<file path="src/rtl/fifo_pkg.sv">
// Shared sizing for the word FIFO behind the 8-to-32 byte packer.
package fifo_pkg;
    localparam int DATA_W = 32;
    localparam int DEPTH  = 8;
    localparam int ADDR_W = 3;
    localparam int AF_TH  = 6;
    localparam int AE_TH  = 2;
    localparam int CNT_W  = ADDR_W + 1;
endpackage

</file>
<file path="src/rtl/mem_2p.sv">
// DEPTH x DATA_W storage: one synchronous write port, one registered read port.
module mem_2p
    import fifo_pkg::*;
(
    input  logic              clk_f,
    input  logic              reset,
    input  logic              we,
    input  logic [ADDR_W-1:0] waddr,
    input  logic [DATA_W-1:0] wdata,
    input  logic              re,
    input  logic [ADDR_W-1:0] raddr,
    output logic [DATA_W-1:0] rdata
);

    logic [DATA_W-1:0] mem [DEPTH];

    // Contents are deliberately not reset; stale words are unreachable until rewritten.
    always_ff @(posedge clk_f) begin
        if (we) mem[waddr] <= wdata;
    end

    // A same-edge write to raddr is not visible here: the read returns the old word.
    always_ff @(posedge clk_f or posedge reset) begin
        if (reset)   rdata <= '0;
        else if (re) rdata <= mem[raddr];
    end

endmodule

</file>
<file path="src/rtl/fifo_32.sv">
// Word FIFO in the clk_f domain: absorbs consumer stalls after the byte packer,
// reports occupancy, threshold flags and a sticky overflow/underflow error.
module fifo_32
    import fifo_pkg::*;
(
    input  logic              clk_f,
    input  logic              reset,
    input  logic              in32,
    input  logic [DATA_W-1:0] in_data32,
    input  logic              pop,
    output logic [DATA_W-1:0] out_data32,
    output logic              valid_out,
    output logic              full,
    output logic              empty,
    output logic              almost_full,
    output logic              almost_empty,
    output logic [CNT_W-1:0]  count,
    output logic              err
);

    logic [ADDR_W-1:0] wr_ptr;
    logic [ADDR_W-1:0] rd_ptr;
    logic              wr_ok;
    logic              rd_ok;

    // No fall-through: pop against an empty FIFO is refused even if a push lands now.
    assign rd_ok = pop & ~empty;
    assign wr_ok = in32 & (~full | rd_ok);

    assign full         = (count == CNT_W'(DEPTH));
    assign empty        = (count == '0);
    assign almost_full  = (count >= CNT_W'(AF_TH));
    assign almost_empty = (count <= CNT_W'(AE_TH));

    mem_2p u_mem (
        .clk_f (clk_f),
        .reset (reset),
        .we    (wr_ok),
        .waddr (wr_ptr),
        .wdata (in_data32),
        .re    (rd_ok),
        .raddr (rd_ptr),
        .rdata (out_data32)
    );

    always_ff @(posedge clk_f or posedge reset) begin
        if (reset) begin
            wr_ptr    <= '0;
            rd_ptr    <= '0;
            count     <= '0;
            valid_out <= 1'b0;
            err       <= 1'b0;
        end else begin
            valid_out <= rd_ok;
            if (wr_ok) wr_ptr <= wr_ptr + ADDR_W'(1);
            if (rd_ok) rd_ptr <= rd_ptr + ADDR_W'(1);
            case ({wr_ok, rd_ok})
                2'b10:   count <= count + CNT_W'(1);
                2'b01:   count <= count - CNT_W'(1);
                default: count <= count;
            endcase
            if ((in32 & full & ~rd_ok) | (pop & empty)) err <= 1'b1;
        end
    end

endmodule

</file>
<file path="config.mk">
export PLATFORM = ihp-sg13g2
export DESIGN_NAME = fifo_32
export DESIGN_NICKNAME = d
export VERILOG_FILES = /design/src/rtl/fifo_pkg.sv /design/src/rtl/mem_2p.sv /design/src/rtl/fifo_32.sv
export SDC_FILE = /design/constraint.sdc
export NUM_CORES = 1
export LEC_CHECK = 0
export ABC_CLOCK_PERIOD_IN_PS = 1500
export BUFFER_PORTS_ARGS = -buffer_cell sg13g2_buf_2
export CAP_MARGIN = 20
export CORE_ASPECT_RATIO = 2
export CORE_UTILIZATION = 56
export DETAILED_ROUTE_END_ITERATION = 10
export GPL_ROUTABILITY_DRIVEN = 0
export PLACE_DENSITY = 0.86
export SYNTH_ARGS = -nofsm -noshare
export SYNTH_HDL_FRONTEND = slang
export SYNTH_SLANG_ARGS = --single-unit
export TNS_END_PERCENT = 20
</file>
<file path="constraint.sdc">
create_clock -name clk_f -period 1.5 [get_ports clk_f]
set_input_delay 0.3 -clock clk_f [delete_from_list [all_inputs] [get_ports clk_f]]
set_output_delay 0.3 -clock clk_f [all_outputs]
set_load 0.1 [all_outputs]
</file>
<file path="ihp-sg13g2_excerpts/config.mk">
# From ihp-sg13g2/config.mk (excerpt)
# A value set with ?= is a default, which the design's own settings replace.
export DONT_USE_CELLS += \
sg13g2_lgcp_1 \
sg13g2_sighold \
sg13g2_slgcp_1 \
sg13g2_dfrbp_2
export MIN_ROUTING_LAYER    ?= Metal2
export MAX_ROUTING_LAYER    ?= Metal5
</file>
<file path="ihp-sg13g2_excerpts/tech.lef">
# From ihp-sg13g2/lef/sg13g2_tech.lef (excerpt)
LAYER Metal2
  TYPE ROUTING ;
  DIRECTION VERTICAL ;
  PITCH 0.48 ;
  WIDTH 0.20 ;
END Metal2
LAYER Metal3
  TYPE ROUTING ;
  DIRECTION HORIZONTAL ;
  PITCH 0.42 ;
  WIDTH 0.20 ;
END Metal3
LAYER Metal4
  TYPE ROUTING ;
  DIRECTION VERTICAL ;
  PITCH 0.48 ;
  WIDTH 0.20 ;
END Metal4
LAYER Metal5
  TYPE ROUTING ;
  DIRECTION HORIZONTAL ;
  PITCH 0.42 ;
  WIDTH 0.20 ;
END Metal5
# From ihp-sg13g2/lef/sg13g2_stdcell.lef (excerpt)
SITE CoreSite
  CLASS CORE ;
  SIZE 0.48 BY 3.78 ;
END CoreSite
</file>
<file path="ihp-sg13g2_excerpts/setRC.tcl">
# From ihp-sg13g2/setRC.tcl (excerpt)
# Resistance in kohm and capacitance in pF, per um of wire. Final timing uses extracted values instead.
set_layer_rc -layer Metal2 -resistance 2.53519E-03 -capacitance 1.69121E-04
set_layer_rc -layer Metal3 -resistance 1.54329E-03 -capacitance 1.82832E-04
set_layer_rc -layer Metal4 -resistance 6.31424E-04 -capacitance 1.66454E-04
set_layer_rc -layer Metal5 -resistance 6.84051E-04 -capacitance 8.57431E-05
set_wire_rc -signal -resistance 2.07259E-03 -capacitance 1.73072E-04
set_wire_rc -clock -resistance 2.48603E-03 -capacitance 1.44812E-04
</file>
<file path="ihp-sg13g2_excerpts/cells.lib">
/* An excerpt, not the whole library; the values are those that the flow read. It holds, for a
   selection of cell families, the type with the most instances after synthesis of the first run.
   Some cells of the worst setup path after synthesis of the first run are included. Some of that
   path's arcs have their delay table, with only the index points near the path's slews and loads.
   Where several tables fit an arc's edges, the slowest sets its delay; tables that set no delay on
   this path are left out. The other tables are samples, cut to their first index points. Other
   cells, attributes and tables are omitted. */
/* ihp-sg13g2/lib/sg13g2_stdcell_typ_1p20V_25C.lib */
library (sg13g2_stdcell_typ_1p20V_25C) {
  delay_model : table_lookup;
  capacitive_load_unit (1,pf);
  leakage_power_unit : "1pW";
  time_unit : "1ns";
  voltage_unit : "1V";
  nom_temperature : 25;
  nom_voltage : 1.2;
  operating_conditions (sg13g2_stdcell_typ_1p20V_25C) {
    process : 1;
    temperature : 25;
    voltage : 1.2;
  }
  power_lut_template (POWER_7x7ds1) {
    variable_1 : input_transition_time;
    variable_2 : total_output_net_capacitance;
  }
  lu_table_template (TIMING_DELAY_7x7ds1) {
    variable_1 : input_net_transition;
    variable_2 : total_output_net_capacitance;
  }
  power_lut_template (passive_POWER_7x1ds1) {
    variable_1 : input_transition_time;
  }
  cell (sg13g2_buf_1) {
    area : 7.2576;
    cell_leakage_power : 110.317;
    pin (X) {
      direction : "output";
      function : "A";
    }
    pin (A) {
      direction : "input";
      capacitance : 0.00226339;
    }
  }
  cell (sg13g2_buf_16) {
    area : 45.36;
    pin (X) {
      direction : "output";
      function : "A";
      timing () {
        related_pin : "A";
        timing_sense : positive_unate;
        timing_type : combinational;
        cell_fall (TIMING_DELAY_7x7ds1) {
          index_1 ("0.3294, 0.6408, 1.263");
          index_2 ("0.001, 0.3744, 0.624");
          values ( \
            "0.160312, 0.234926, 0.270804", \
            "0.208986, 0.292811, 0.329244", \
            "0.26891, 0.367907, 0.406347" \
          );
        }
      }
    }
    pin (A) {
      direction : "input";
      capacitance : 0.0170499;
    }
  }
  cell (sg13g2_buf_2) {
    area : 9.072;
    pin (X) {
      direction : "output";
      function : "A";
      timing () {
        related_pin : "A";
        timing_sense : positive_unate;
        timing_type : combinational;
        cell_rise (TIMING_DELAY_7x7ds1) {
          index_1 ("0.0186, 0.0966");
          index_2 ("0.001, 0.0468");
          values ( \
            "0.0560683, 0.126202", \
            "0.0935084, 0.164723" \
          );
        }
      }
    }
    pin (A) {
      direction : "input";
      capacitance : 0.00261926;
    }
  }
  cell (sg13g2_dfrbpq_1) {
    area : 48.9888;
    cell_leakage_power : 510.516;
    pin (Q) {
      direction : "output";
      function : "IQ";
      timing () {
        related_pin : "CLK";
        timing_sense : non_unate;
        timing_type : rising_edge;
        cell_fall (TIMING_DELAY_7x7ds1) {
          index_1 ("0.0186, 0.0966");
          index_2 ("0.108, 0.18");
          values ( \
            "0.396453, 0.555453", \
            "0.434144, 0.593605" \
          );
        }
      }
    }
    pin (CLK) {
      direction : "input";
      capacitance : 0.00276968;
      internal_power () {
        rise_power (passive_POWER_7x1ds1) {
          index_1 ("0.0186, 0.0966, 0.174");
          values ( \
            "0.0110468, 0.0106605, 0.0106869" \
          );
        }
      }
    }
    pin (D) {
      direction : "input";
      capacitance : 0.00141962;
    }
    pin (RESET_B) {
      direction : "input";
      capacitance : 0.00508666;
    }
    ff (IQ,IQN) {
      clear : "RESET_B'";
      clocked_on : "CLK";
      next_state : "D";
    }
  }
  cell (sg13g2_mux2_1) {
    area : 18.144;
    cell_leakage_power : 246.339;
    pin (X) {
      direction : "output";
      function : "(!S*A0)+(S*A1)";
      internal_power () {
        related_pin : "S";
        rise_power (POWER_7x7ds1) {
          index_1 ("0.0186, 0.0966");
          index_2 ("0.001, 0.0234, 0.039");
          values ( \
            "0.00907677, 0.00945737, 0.00948487", \
            "0.00898543, 0.00934673, 0.00940513" \
          );
        }
      }
    }
    pin (A0) {
      direction : "input";
      capacitance : 0.00278055;
    }
    pin (A1) {
      direction : "input";
      capacitance : 0.00288461;
    }
    pin (S) {
      direction : "input";
      capacitance : 0.00505031;
    }
  }
  cell (sg13g2_nand2b_1) {
    area : 9.072;
    cell_leakage_power : 128.618;
    pin (Y) {
      direction : "output";
      function : "!(!A_N*B)";
      timing () {
        related_pin : "A_N";
        timing_sense : positive_unate;
        timing_type : combinational;
        cell_rise (TIMING_DELAY_7x7ds1) {
          index_1 ("0.6408, 1.263, 2.5074");
          index_2 ("0.001, 0.0234, 0.039");
          values ( \
            "0.176159, 0.251246, 0.294552", \
            "0.230913, 0.318409, 0.361631", \
            "0.301708, 0.409804, 0.456663" \
          );
        }
      }
    }
    pin (A_N) {
      direction : "input";
      capacitance : 0.00224218;
    }
    pin (B) {
      direction : "input";
      capacitance : 0.00302537;
    }
  }
  cell (sg13g2_nor4_1) {
    area : 10.8864;
    pin (Y) {
      direction : "output";
      function : "!(A+B+C+D)";
      timing () {
        related_pin : "A";
        timing_sense : negative_unate;
        timing_type : combinational;
        cell_rise (TIMING_DELAY_7x7ds1) {
          index_1 ("0.0186, 0.0966");
          index_2 ("0.0648, 0.108");
          values ( \
            "0.868755, 1.37557", \
            "0.895954, 1.40331" \
          );
        }
      }
    }
    pin (A) {
      direction : "input";
      capacitance : 0.00298675;
    }
    pin (B) {
      direction : "input";
      capacitance : 0.003003;
    }
    pin (C) {
      direction : "input";
      capacitance : 0.00297233;
    }
    pin (D) {
      direction : "input";
      capacitance : 0.00283259;
    }
  }
  cell (sg13g2_o21ai_1) {
    area : 9.072;
    cell_leakage_power : 126.64;
    pin (Y) {
      direction : "output";
      function : "!((A1+A2)*B1)";
      timing () {
        related_pin : "B1";
        timing_sense : negative_unate;
        timing_type : combinational;
        when : "(!A1 * A2)";
        cell_rise (TIMING_DELAY_7x7ds1) {
          index_1 ("0.0186, 0.0966, 0.174");
          index_2 ("0.001, 0.0234");
          values ( \
            "0.0262113, 0.103863", \
            "0.049992, 0.147256", \
            "0.0625123, 0.18345" \
          );
        }
      }
    }
    pin (A1) {
      direction : "input";
      capacitance : 0.00337155;
    }
    pin (A2) {
      direction : "input";
      capacitance : 0.0033406;
    }
    pin (B1) {
      direction : "input";
      capacitance : 0.00320963;
    }
  }
}
</file>
Word-level counts from Yosys, hierarchy flattened --
Memory sizes are Yosys's and may differ from the RTL's. A register that Yosys moved wholly into a read port is not among the register bits. Index checks and enable logic that the tools add are counted.
Word-level totals: register bits 12, latch bits 0, memory bits (writable) 256, memory bits (read-only) 0, input port bits 36, output and inout port bits 42, logic and storage cells 30, memories kept 1
Memories:
- u_mem.mem | depth 8, width 32, rd ports 1, clocked after Yosys merged registers in 1, wr ports 1, RTL line mem_2p.sv:15 | logic [DATA_W-1:0] mem [DEPTH];
Operators by class: add/sub/neg operators 4, multiply operators 0, div/mod/pow operators 0, order comparisons 2, equality and inequality tests 3, shifts and indexed selects 0, mux-type cells 3, bitwise gates (word level) 10, reductions and logical operators 2
Operators with widths (count):
- one-hot mux 4 bit (2 select lines) | 1
- adder 3 x 1 -> 3 bit, second input constant | 2
- bitwise AND 1 bit | 5
- adder 4 x 1 -> 4 bit, second input constant | 1
- equality test 4 bit, second input constant | 1
- >= comparator 4 x 3 -> 1 bit, second input constant | 1
- less-or-equal comparator 4 x 2 -> 1 bit, second input constant | 1
- zero test 4 bit | 1
- subtractor 4 x 1 -> 4 bit, second input constant | 1
- inverter 1 bit | 3
- equality test 2 x 1 -> 1 bit, second input constant | 1
- equality test 2 bit, second input constant | 1
- 2-to-1 mux 1 bit | 2
- bitwise OR 1 bit | 2
- nonzero test 2 bit | 1

Depth between registers and ports, before layout --
Gate-level depths: netlist of the first run.
word-level depth 7, gate-level depth with buffers 8, gate-level depth less buffers 5

Modules after synthesis --
A second synthesis of the first run with hierarchy kept.
Second synthesis, totals: cells, all modules 904, area total of the unflattened synthesis 25895.0 um^2
Modules (own cells, without submodules):
- mem_2p | instances 1, cells each 838, area an instance 24703.1 um^2, seq. area each 14108.8 um^2
- fifo_32 | instances 1, cells each 66, area an instance 1192.0 um^2, seq. area each 587.9 um^2

Worst setup path before layout of the first run --
Ideal clock, no wire load.
path kind register -> register, from reg count[0], to reg u_mem.rdata[0] (read register of u_mem.mem), library setup time 0.127 ns, data arrival time 2.582 ns, data required time 1.373 ns, path slack -1.210 ns, cell stages (with the launch flop) 9, path buffers 4, clock period less this slack 2.710 ns, path through dfrbpq_1 buf_16 nor4_1 nand2b_1 buf_2 buf_4 buf_2 nand2_1 o21ai_1
On the way: cells in the longest elaborated chain, start to end 3
RTL lines:
- from (decl) | RTL line fifo_32.sv:17 | output logic [CNT_W-1:0] count,
- from (signal assigned) | RTL line fifo_32.sv:58 | 2'b10: count <= count + CNT_W'(1);
- from (signal assigned) | RTL line fifo_32.sv:59 | 2'b01: count <= count - CNT_W'(1);
- from (signal assigned) | RTL line fifo_32.sv:60 | default: count <= count;
- zero test 4 bit | RTL line fifo_32.sv:31 | assign empty = (count == '0);
- named net empty | RTL line fifo_32.sv:14 | output logic empty,
- inverter 1 bit | RTL line fifo_32.sv:27 | assign rd_ok = pop & ~empty;
- bitwise AND 1 bit | RTL line fifo_32.sv:27
- to (decl) | RTL line mem_2p.sv:12 | output logic [DATA_W-1:0] rdata
The timed path passes the listed nets, and every way through them passes these cells. A chain may end at the register's enable or synchronous reset.

Final worst setup path of the first run --
from reg count[1], to out almost_full
On the way: cells in the longest elaborated chain, start to end 1
RTL lines:
- >= comparator 4 x 3 -> 1 bit | RTL line fifo_32.sv:32 | assign almost_full = (count >= CNT_W'(AF_TH));
- to (decl) | RTL line fifo_32.sv:15 | output logic almost_full,
Every way passes these cells.

The excerpt's cells in the synthesized netlist of the first run --
Instances and area:
- dfrbpq_1 | count 300, area of all instances 14696.6 um^2
- mux2_1 | count 257, area of all instances 4663.0 um^2
- o21ai_1 | count 163, area of all instances 1478.7 um^2
- nand2b_1 | count 134, area of all instances 1215.6 um^2
- buf_1 | count 66, area of all instances 479.0 um^2
- buf_2 | count 17, area of all instances 154.2 um^2
- buf_16 | count 3, area of all instances 136.1 um^2
- nor4_1 | count 1, area of all instances 10.9 um^2
- other types (22) | count 146, area of all instances 2716.1 um^2
- all cells | count 1087, area of all instances 25550.3 um^2

Worst setup path after synthesis of the first run, arc by arc --
Ideal clock, no wire load.
Launch: path kind register -> register, clock arrival at the launching flip-flop 0.0000 ns
Arcs:
- dfrbpq_1 | pins CLK to Q, transitions rise to fall, input slew 0.0000 ns, load capacitance 0.1168 pF, cell delay 0.4068 ns
- buf_16 | pins A to X, transitions fall to fall, input slew 0.3575 ns, load capacitance 0.0268 pF, cell delay 0.1699 ns
- nor4_1 | pins A to Y, transitions fall to rise, input slew 0.0362 ns, load capacitance 0.1023 pF, cell delay 1.3146 ns
- nand2b_1 | pins A_N to Y, transitions rise to rise, input slew 1.7088 ns, load capacitance 0.0027 pF, cell delay 0.2633 ns
- buf_2 | pins A to X, transitions rise to rise, input slew 0.0678 ns, load capacitance 0.0117 pF, cell delay 0.0963 ns
- buf_4 | pins A to X, transitions rise to rise, input slew 0.0377 ns, load capacitance 0.0292 pF, cell delay 0.1042 ns
- buf_2 | pins A to X, transitions rise to rise, input slew 0.0466 ns, load capacitance 0.0310 pF, cell delay 0.1156 ns
- nand2_1 | pins B to Y, transitions rise to fall, input slew 0.0738 ns, load capacitance 0.0031 pF, cell delay 0.0621 ns
- o21ai_1 | pins B1 to Y, transitions fall to rise, input slew 0.0888 ns, load capacitance 0.0014 pF, cell delay 0.0494 ns
End of the path: data arrival time 2.5823 ns, data required time 1.3728 ns, path slack -1.2095 ns

==> results of run 1 <==
## cells by family (layout without fill, tap and decap cells)
family / Yosys count / count (layout)
xor+xnor: 7 / 7
mux: 289 / 289
buf+inv: 120 / 272
compound gates: 172 / 172
flops: 300 / 300
other cells: 1 / 256
simple gates: 198 / 198
## how the worst min path moves through the flow
stage                              start                to  slack [ns]  cells past startpoint
after floorplan                wr_ptr[1]         wr_ptr[1]        0.29                      1
after global placement    u_mem.rdata[4]    u_mem.rdata[4]        0.27                      2
after detailed placement             err               err        0.27                      2
after CTS                  in_data32[11]  u_mem.mem[6][11]        0.24                      2
after global routing       in_data32[11]  u_mem.mem[2][11]        0.24                      2
final                                err               err        0.28                      2
## final cells by class
| cell class | instances | area (um2) |
|---|---|---|
| clock buffer | 49 | 2223 |
| clock inverter | 1 | 10.89 |
| fill | 1941 | 14550 |
| inverter | 6 | 34.47 |
| multi-input combinational | 666 | 9417 |
| sequential | 300 | 14700 |
| tie | 256 | 1858 |
| timing repair buffer | 216 | 2212 |
## cell usage after synthesis, types with 2 or more instances
library cell / number
dfrbpq_1: 300
mux2_1: 257
o21ai_1: 163
nand2b_1: 134
buf_1: 66
nand2_1: 35
mux4_1: 32
buf_8: 27
buf_2: 17
xnor2_1: 7
a21oi_1: 6
inv_1: 5
nor4_2: 5
or4_1: 5
nor3_1: 4
buf_16: 3
nand3_1: 3
nor2_1: 3
or2_1: 3
a22oi_1: 2
## critical path, delay by kind of cell (launching register included)
| kind | cells | cell delay (ns) |
|---|---|---|
| flip-flops | 1 | 0.21 |
| buffers and inverters | 2 | 0.38 |
| AND/OR/NAND/NOR | 2 | 0.23 |
## power groups by stage
stage	Combinational [uW]	Clock (uW)	Sequential, uW
after floorplan	7350	0	18700
after global placement	10400	0	17700
after detailed placement	10700	0	17900
after CTS	10800	7140	17800
after global routing	11600	7440	18100
final	10800	7110	17800
## stage by stage
stage | hold WS [ns] | cell area [um2]
after floorplan | 0.2860 | 27460
after global placement | 0.2718 | 28140
after detailed placement | 0.2724 | 28140
after CTS | 0.2400 | 30390
after global routing | 0.2360 | 30460
final | 0.2761 | 30460
## flip-flops by register name, indices dropped and copies added (netlist names)
register / cells
valid_out: 1
wr_ptr: 3
u_mem.rdata: 32
err: 1
u_mem.mem: 256
count: 4
rd_ptr: 3
## metal layers
metal,part of all wire (%),wire (um)
Metal2,58,25260
Metal3,39,16880
Metal4,2.4,1059
Metal5,0.081,35
## what timing repair did
item	4_1_cts	5_1_grt
pin swaps	1	2
hold buffers	0	0
setup endpoints to repair	36	169
setup buffers	1	6
gates resized for setup	1	3
## cells in the final DEF, fill, tap and decap left out, types with 2 or more instances in the layout
master,instances
or2_1,3
nor4_2,6
nand2b_1,134
inv_1,5
dfrbpq_2,4
a21oi_1,5
nand2_1,35
buf_2,100
nor3_1,3
xnor2_1,7
nand3_1,3
tiehi,256
dfrbpq_1,296
or4_1,4
buf_1,81
buf_8,23
mux2_1,257
buf_4,12
mux4_1,32
o21ai_1,163
buf_16,49
a22oi_1,2
nor2_1,3
==> out/metrics.cfg, run 1 <==
[logic_synthesis]
syn_avg_cell_area_um2 = 23.51
synthCells = 1087
synth_comb_area_leader = multiplexers
ys_ff_latch = 300
yosysWarnings = 1
synth_top_area_cell = dfrbpq_1
synth_mux_area_share_pct = 23.02
synth_top_area_share_pct = 57.52
synth_area_um2 = 25550
yosysSeqAreaShare_pct = 57.52
synth_cell_types = 30
synth_compound_area_share_pct = 6.142
synth_area_leaders = dfrbpq_1 58%, mux2_1 18%, o21ai_1 5.8%, mux4_1 4.8%, nand2b_1 4.8%
synthXorXnorAreaFrac_pct = 0.3977
synthFlopType = dfrbpq_1
synth-simple-area-share_pct = 7.194

[timing]
drv_fanout = 0
post-route-period-util_pct = 93.05
fmax_mhz = 716.4
setup_violations = 0
setup_ws_ns = 0.1042
finalCriticalPeriod_ns = 1.396
slew_headroom_pct = 82.81
worstMarginPinSlew_ns = 0.4311
clock_skew_ns = 0.009824
setup-tns-final_ns = 0
drv_slew = 0
hold_viol_final = 0

[placement]
place_inst = 1437
io_buffers = 77
dp_hpwl_mm = 31.39
pre_cts_ws_ns = -0.06456

[worst_setup_path]
arrival_ns = 1.10
critPathLaunch = count[1]
worstSetupPathType = flip-flop to output port
rrSetupSlack_ns = 0.11
timing.rr.end = u_mem.mem[1][16]
startpoint_type = flip-flop
crit_path_top_delay_cell = dfrbpq_2
reg2reg_from = count[3]
crit_required_ns = 1.20
end_kind = output port
reg2reg_depth = 6
slowest_delay_ns = 0.21
crit_end = almost_full
crit_fanout = 7
crit_path_cell_trace = buf_1 > and2_1 > or2_1 > buf_2

[outcome]
status = finished clean

[power]
p_seq_share_pct = 49.8
switching_power_uw = 9225
total_power_uw = 35720
sw_frac_of_total_pct = 25.83
power.density_nw_per_um2 = 1173
combPwrFrac_pct = 30.3
p_leak_uw = 1.155
p_int_uw = 26490
clock_power_share_pct = 19.9
vdd_drop_max_uv = 14190

[floorplanning]
die_x_um = 186.0
die-area_um2 = 62710
core_area_um2 = 45010
die_h_um = 337.1
start_util_pct = 56.77
ioPinCount = 78
taps = 0
core.rowCount = 79

[global_routing]
grt_pass1_wl_mm = 66.46
globalRouteOverflowTotal = 0
grt_pass1_vias = 9276
antenna_found_initial = 0
grt_max_degree = 9
metal4_usage_pct = 0.03471
grt-busiest-layer = Metal2
grt_use_total_pct = 9.197
grt_use_metal2_pct = 25.20
grtUsagemetal3_pct = 12.72

[cells_and_area]
final_nets = 1529
utilization_pct = 67.67
syn_to_final_growth_pct = 19.21
stdcell_count = 1494
antenna_cells = 0
drive_gt1_share_pct = 13.39

[detailed_routing]
vias = 8939
drc = 0
avgRoutedWirePerCell_um = 28.94
routed_via_density = 5.983
finalWirelength_mm = 43.23
ant_nets = 0
drtIter0Drc = 452
first_pass_iters = 5

[clock_network]
cts_tree = done
root_buffer = buf_16
cts.reportedPaths.clkPinSlew_ns = 0.02
clock_sinks = 300
h-tree-depth = 3
cts_made_buffers = 47
clockBufferDepth = 3
clock_latency_ns = 0.27

[hold_path]
min_path_type = flip-flop to flip-flop

[flow_run]
cap_violations = 0

(Power assumes the default switching activity.)
==> run 2, diff against run 1 <==
- BUFFER_PORTS_ARGS: -buffer_cell sg13g2_buf_2 -> -buffer_cell sg13g2_buf_1
- HOLD_SLACK_MARGIN: unset -> 0.06
==> out/metrics.cfg, run 2 (synthesis gave the netlist of run 1 again) <==
[floorplanning]
core.rowCount = 79  ; unchanged
taps = 0  ; unchanged
die_h_um = 337.1  ; unchanged
die_x_um = 186.0  ; unchanged
ioPinCount = 78  ; unchanged
core_area_um2 = 45010  ; unchanged
die-area_um2 = 62710  ; unchanged
start_util_pct = 56.77  ; unchanged

[power]
total_power_uw = 35550  ; was 35720 uW
p_leak_uw = 1.163  ; was 1.155 uW
power.density_nw_per_um2 = 1173  ; about the same
vdd_drop_max_uv = 13570  ; was 14190 uV

[detailed_routing]
metal4_length_mm = 1.079  ; was 1.059 mm
avgRoutedWirePerCell_um = 29.19  ; was 28.94 um
finalWirelength_mm = 43.76  ; was 43.23 mm
top_layer = Metal5  ; unchanged
ant_nets = 0  ; unchanged
route.metal3.wl_mm = 16.79  ; was 16.88 mm
first_pass_iters = 5  ; unchanged
drc = 0  ; unchanged
drtIter0Drc = 587  ; was 452
vias = 8972  ; was 8939
wirelength_metal2_mm = 25.88  ; was 25.26 mm
routed_via_density = 5.985  ; was 5.983

[global_routing]
grt_pass1_wl_mm = 67.60  ; was 66.46 mm
antenna_found_initial = 0  ; unchanged
grt_max_degree = 9  ; unchanged
grt_pass1_vias = 9254  ; was 9276
grt_use_total_pct = 9.370  ; was 9.197%
globalRouteOverflowTotal = 0  ; unchanged

[cells_and_area]
layout_commonest_cell = dfrbpq_1  ; unchanged
syn_to_final_growth_pct = 18.58  ; was 19.21%
antenna_cells = 0  ; unchanged
final_nets = 1534  ; was 1529
top_register = u_mem.mem  ; unchanged
design_area_um2 = 30300  ; was 30460 um2
largestRegisters = u_mem.mem (256), u_mem.rdata (32), count (4)  ; unchanged
final_cell_mix = 296 x dfrbpq_1, 257 x mux2_1, 256 x tiehi  ; unchanged
drive_gt1_share_pct = 8.806  ; was 13.39%
largest_reg_flops = 256  ; unchanged

[worst_setup_path]
crit_fanout = 7  ; unchanged
startpoint_type = flip-flop  ; unchanged
worstSetupPathType = flip-flop to flip-flop  ; was flip-flop to output port
end_kind = flip-flop  ; was output port
crit_required_ns = 1.64  ; was 1.20 ns
arrival_ns = 1.57  ; was 1.10 ns

[timing]
slew_headroom_pct = 82.36  ; was 82.81%
worstMarginPinSlew_ns = 0.4423  ; was 0.4311 ns
hold_viol_final = 0  ; unchanged
rsz0062_at_grt = no
finalCriticalPeriod_ns = 1.431  ; was 1.396 ns
setup_violations = 0  ; unchanged
clock_skew_ns = 0.008981  ; was 0.009824 ns
drv_slew = 0  ; unchanged
fmax_mhz = 698.6  ; was 716.4 MHz
post-route-period-util_pct = 95.43  ; was 93.05%
drv_fanout = 0  ; unchanged

[flow_run]
cap_violations = 0  ; unchanged

[clock_network]
clock_sinks = 300  ; unchanged
cts_tree = done  ; unchanged
cts_made_buffers = 47  ; unchanged
root_buffer = buf_16  ; unchanged
h-tree-depth = 3  ; unchanged
cts.reportedPaths.clkPinSlew_ns = 0.02  ; about the same
clockBufferDepth = 3  ; unchanged
clock_latency_ns = 0.27  ; about the same
ctsHoldBuffers = 0  ; unchanged

[placement]
placed_area_um2 = 27980  ; was 28140 um2
dp_hpwl_mm = 31.50  ; was 31.39 mm
io_buffers = 77  ; unchanged

[hold_path]
min_path_type = flip-flop to flip-flop  ; unchanged

[outcome]
status = finished clean  ; unchanged

## run 2: worst max-delay path: stages, from the launching register on
cell,delay [ns]
dfrbpq_2,0.19
nand2b_2,0.10
nor4_2,0.05
buf_8,0.09
nor4_2,0.34
buf_1,0.32
mux2_1,0.22
## run 2: repair_timing
action	in CTS	in global routing
hold endpoints to repair	0	0
setup endpoints to repair	0	122
setup buffers	0	6
resized for setup	0	5
## run 2: path summary, 6_finish.rpt
check / to / slack [ns] / start / depth (start not counted)
worst max-delay path: u_mem.mem[6][26] / 0.07 / count[2] / 6
worst min-delay path: u_mem.rdata[7] / 0.28 / u_mem.rdata[7] / 2
worst max register to register: u_mem.mem[6][26] / 0.07 / count[2] / 6
worst min register to register: u_mem.rdata[7] / 0.28 / u_mem.rdata[7] / 2
max in group asynchronous: count[1] / 0.77 / reset / 4
min in group asynchronous: u_mem.rdata[3] / 0.43 / reset / 2
## run 2: final cells by class
| cell class | instances | area, um2 |
|---|---|---|
| tie cells | 256 | 1858 |
| clock inverters | 1 | 10.89 |
| multi-input cells | 666 | 9415 |
| repair buffers | 221 | 2052 |
| fillers | 1928 | 14710 |
| clock buffers | 49 | 2223 |
| flip-flops and latches | 300 | 14700 |
| inverters | 6 | 34.47 |
## run 2: power by group
group / switching (uW) / internal, uW
sequential: 1500 / 16300
combinational: 5410 / 5230
clock: 2350 / 4760
## run 2: through the flow
step                std cells  hold WS (ns)  TNS (ns)  setup WS [ns]  util [%]
floorplan                1342        0.2860    -12.61        -0.3400         -
CTS                      1493        0.2811         0        0.01453     67.14
global placement         1442        0.2705   -0.2852       -0.01880     62.16
global route             1499        0.2916         0       0.003641     67.31
detailed placement       1443        0.2743   -0.3293       -0.02187     62.17
finish                   1499        0.2771         0        0.06862     67.31
## run 2: per-layer routing
| metal | vias up | GRT usage, % |
|---|---|---|
| Metal5 | - | 0 |
| Metal4 | 2 | 0.1388 |
| Metal3 | 156 | 12.75 |
| Metal2 | 4158 | 25.82 |
| Metal1 | 4656 | - |
==> run 3, diff against run 2 <==
- BUFFER_PORTS_ARGS: -buffer_cell sg13g2_buf_1 -> unset
- CELL_PAD_IN_SITES_DETAIL_PLACEMENT: unset -> 1
- CELL_PAD_IN_SITES_GLOBAL_PLACEMENT: unset -> 1
- CORE_UTILIZATION: 56 -> 53
- DONT_BUFFER_PORTS: unset -> 1
- PLACE_DENSITY: 0.86 -> 0.91
- TNS_END_PERCENT: 20 -> unset
==> out/metrics.cfg, run 3 (synthesis gave the netlist of run 1 again) <==
[power]
p_leak_uw = 1.170  ; was 1.163 uW
total_power_uw = 36050  ; was 35550 uW
vdd_drop_max_uv = 26000  ; was 13570 uV
power.density_nw_per_um2 = 1207  ; was 1173 nW/um2

[clock_network]
clock_latency_ns = 0.27  ; about the same
cts.reportedPaths.clkPinSlew_ns = 0.03  ; was 0.02 ns
cts_tree = done  ; unchanged
post-cts-setup-buffer-count = 0  ; unchanged
ctsHoldBuffers = 0  ; unchanged
h-tree-depth = 3  ; unchanged
cts_made_buffers = 47  ; unchanged
clock_sinks = 300  ; unchanged
clockBufferDepth = 3  ; unchanged
root_buffer = buf_16  ; unchanged

[worst_setup_path]
end_kind = flip-flop  ; unchanged
arrival_ns = 1.58  ; was 1.57 ns
cpMostUsedCell = buf_2  ; was nor4_2
slowest_delay_ns = 0.25  ; was 0.34 ns
startpoint_type = flip-flop  ; unchanged
crit_fanout = 8  ; was 7
worstSetupPathType = flip-flop to flip-flop  ; unchanged
crit_required_ns = 1.65  ; was 1.64 ns
crit_path_cell_trace = nand2b_2 > nor4_2 > buf_2 > nor4_2 > buf_2 > buf_2 > mux2_1  ; was nand2b_2 > nor4_2 > buf_8 > nor4_2 > buf_1 > mux2_1
crit_path_top_delay_cell = nor4_2  ; unchanged

[cells_and_area]
n_fill_cell = 2685  ; was 1928
final_cell_mix = 295 x dfrbpq_1, 257 x mux2_1, 256 x tiehi  ; was 296 x dfrbpq_1, 257 x mux2_1, 256 x tiehi
layout_commonest_cell = dfrbpq_1  ; unchanged
final_nets = 1457  ; was 1534
largestRegisters = u_mem.mem (256), u_mem.rdata (32), count (4)  ; unchanged
drive_gt1_share_pct = 9.845  ; was 8.806%
largest_reg_flops = 256  ; unchanged
multiInputGateArea_um2 = 9417  ; was 9415 um2
top_register = u_mem.mem  ; unchanged
syn_to_final_growth_pct = 16.91  ; was 18.58%
antenna_cells = 0  ; unchanged
register_area_um2 = 14710  ; was 14700 um2

[global_routing]
globalRouteOverflowTotal = 0  ; unchanged
grt_pass1_wl_mm = 76.35  ; was 67.60 mm
grt_max_degree = 9  ; unchanged
grt_use_total_pct = 10.34  ; was 9.370%
grt_pass1_vias = 9599  ; was 9254
antenna_found_initial = 0  ; unchanged

[detailed_routing]
ant_nets = 0  ; unchanged
metal4_length_mm = 1.386  ; was 1.079 mm
finalWirelength_mm = 50.86  ; was 43.76 mm
first_pass_iters = 5  ; unchanged
vias = 9155  ; was 8972
route.metal3.wl_mm = 18.70  ; was 16.79 mm
drc = 0  ; unchanged
wirelength_metal2_mm = 30.73  ; was 25.88 mm
routed_via_density = 6.438  ; was 5.985
avgRoutedWirePerCell_um = 35.77  ; was 29.19 um
drtIter0Drc = 540  ; was 587
top_layer = Metal5  ; unchanged

[timing]
drv_fanout = 0  ; unchanged
setup_violations = 0  ; unchanged
fmax_mhz = 696.3  ; was 698.6 MHz
setup_ws_ns = 0.06382  ; was 0.06862 ns
worstMarginPinSlew_ns = 0.4637  ; was 0.4423 ns
hold_viol_final = 0  ; unchanged
drv_slew = 0  ; unchanged
finalCriticalPeriod_ns = 1.436  ; was 1.431 ns
post-route-period-util_pct = 95.75  ; was 95.43%
slew_headroom_pct = 81.51  ; was 82.36%
clock_skew_ns = 0.006855  ; was 0.008981 ns
rsz0062_at_grt = no  ; unchanged

[outcome]
status = finished clean  ; unchanged

[floorplanning]
core_area_um2 = 47320  ; was 45010 um2
core.rowCount = 81  ; was 79
die_h_um = 345.5  ; was 337.1 um
taps = 0  ; unchanged
die_x_um = 190.3  ; was 186.0 um
start_util_pct = 53.99  ; was 56.77%
die-area_um2 = 65740  ; was 62710 um2
ioPinCount = 78  ; unchanged

[placement]
dp_hpwl_mm = 35.01  ; was 31.50 mm
io_buffers = 0  ; was 77
pre_cts_ws_ns = 0.03384  ; was -0.02187 ns

[hold_path]
min_path_type = input pin to flip-flop  ; was flip-flop to flip-flop

[flow_run]
cap_violations = 0  ; unchanged

[run 3: power breakdown]
group	switching (uW)	total (uW)	internal [uW]
Combinational	4280	9560	5280
Sequential	2990	19300	16300
Clock	2430	7190	4760
Total	9700	36100	26400
[run 3: final cells by class]
class                   instances  area share, %
clock buffers                  49          7.441
clock inverters                 1        0.03645
inverters                       6         0.1154
multi-input cells             666          31.53
flip-flops and latches        300          49.23
tie cells                     256          6.220
repair buffers                144          5.430
[run 3: layer usage]
layer | vias to the layer above | GRT usage (%)
Metal3 | 200 | 13.29
Metal5 | - | 0
Metal4 | 5 | 0.1829
Metal1 | 4515 | -
Metal2 | 4435 | 29.77
[run 3: per-stage QoR]
step	hold WS, ns	util [%]	std cells	TNS [ns]	area, um2
final	0.1545	63.12	1422	0	29870
after global routing	0.1057	63.12	1422	0	29870
after CTS	0.1194	63.09	1422	0	29860
after detailed placement	0.3073	58.37	1372	0	27620
after global placement	0.3062	58.37	1372	0	27620
after floorplan	0.2860	-	1342	-12.61	27460
[run 3: final timing paths]
path	startpoint	to	slack [ns]	depth (start not counted)
max in group asynchronous	reset	count[1]	0.78	3
min	in32	count[0]	0.15	2
max	count[2]	u_mem.mem[5][29]	0.06	7
min in group asynchronous	reset	u_mem.rdata[25]	0.29	1
max reg2reg	count[2]	u_mem.mem[5][29]	0.06	7
min reg2reg	u_mem.mem[1][5]	u_mem.mem[1][5]	0.31	1
[run 3: worst max-delay path: cells and delay by family, from the launching register on]
| family | cells | cell delay [ns] |
|---|---|---|
| buf+inv | 3 | 0.48 |
| simple gates | 3 | 0.43 |
| flops | 1 | 0.19 |
| mux | 1 | 0.21 |
[run 3: timing repair]
item,in CTS,in global routing
pin swaps,0,0
endpoints found under the setup margin,2,32
gates resized for setup,1,5
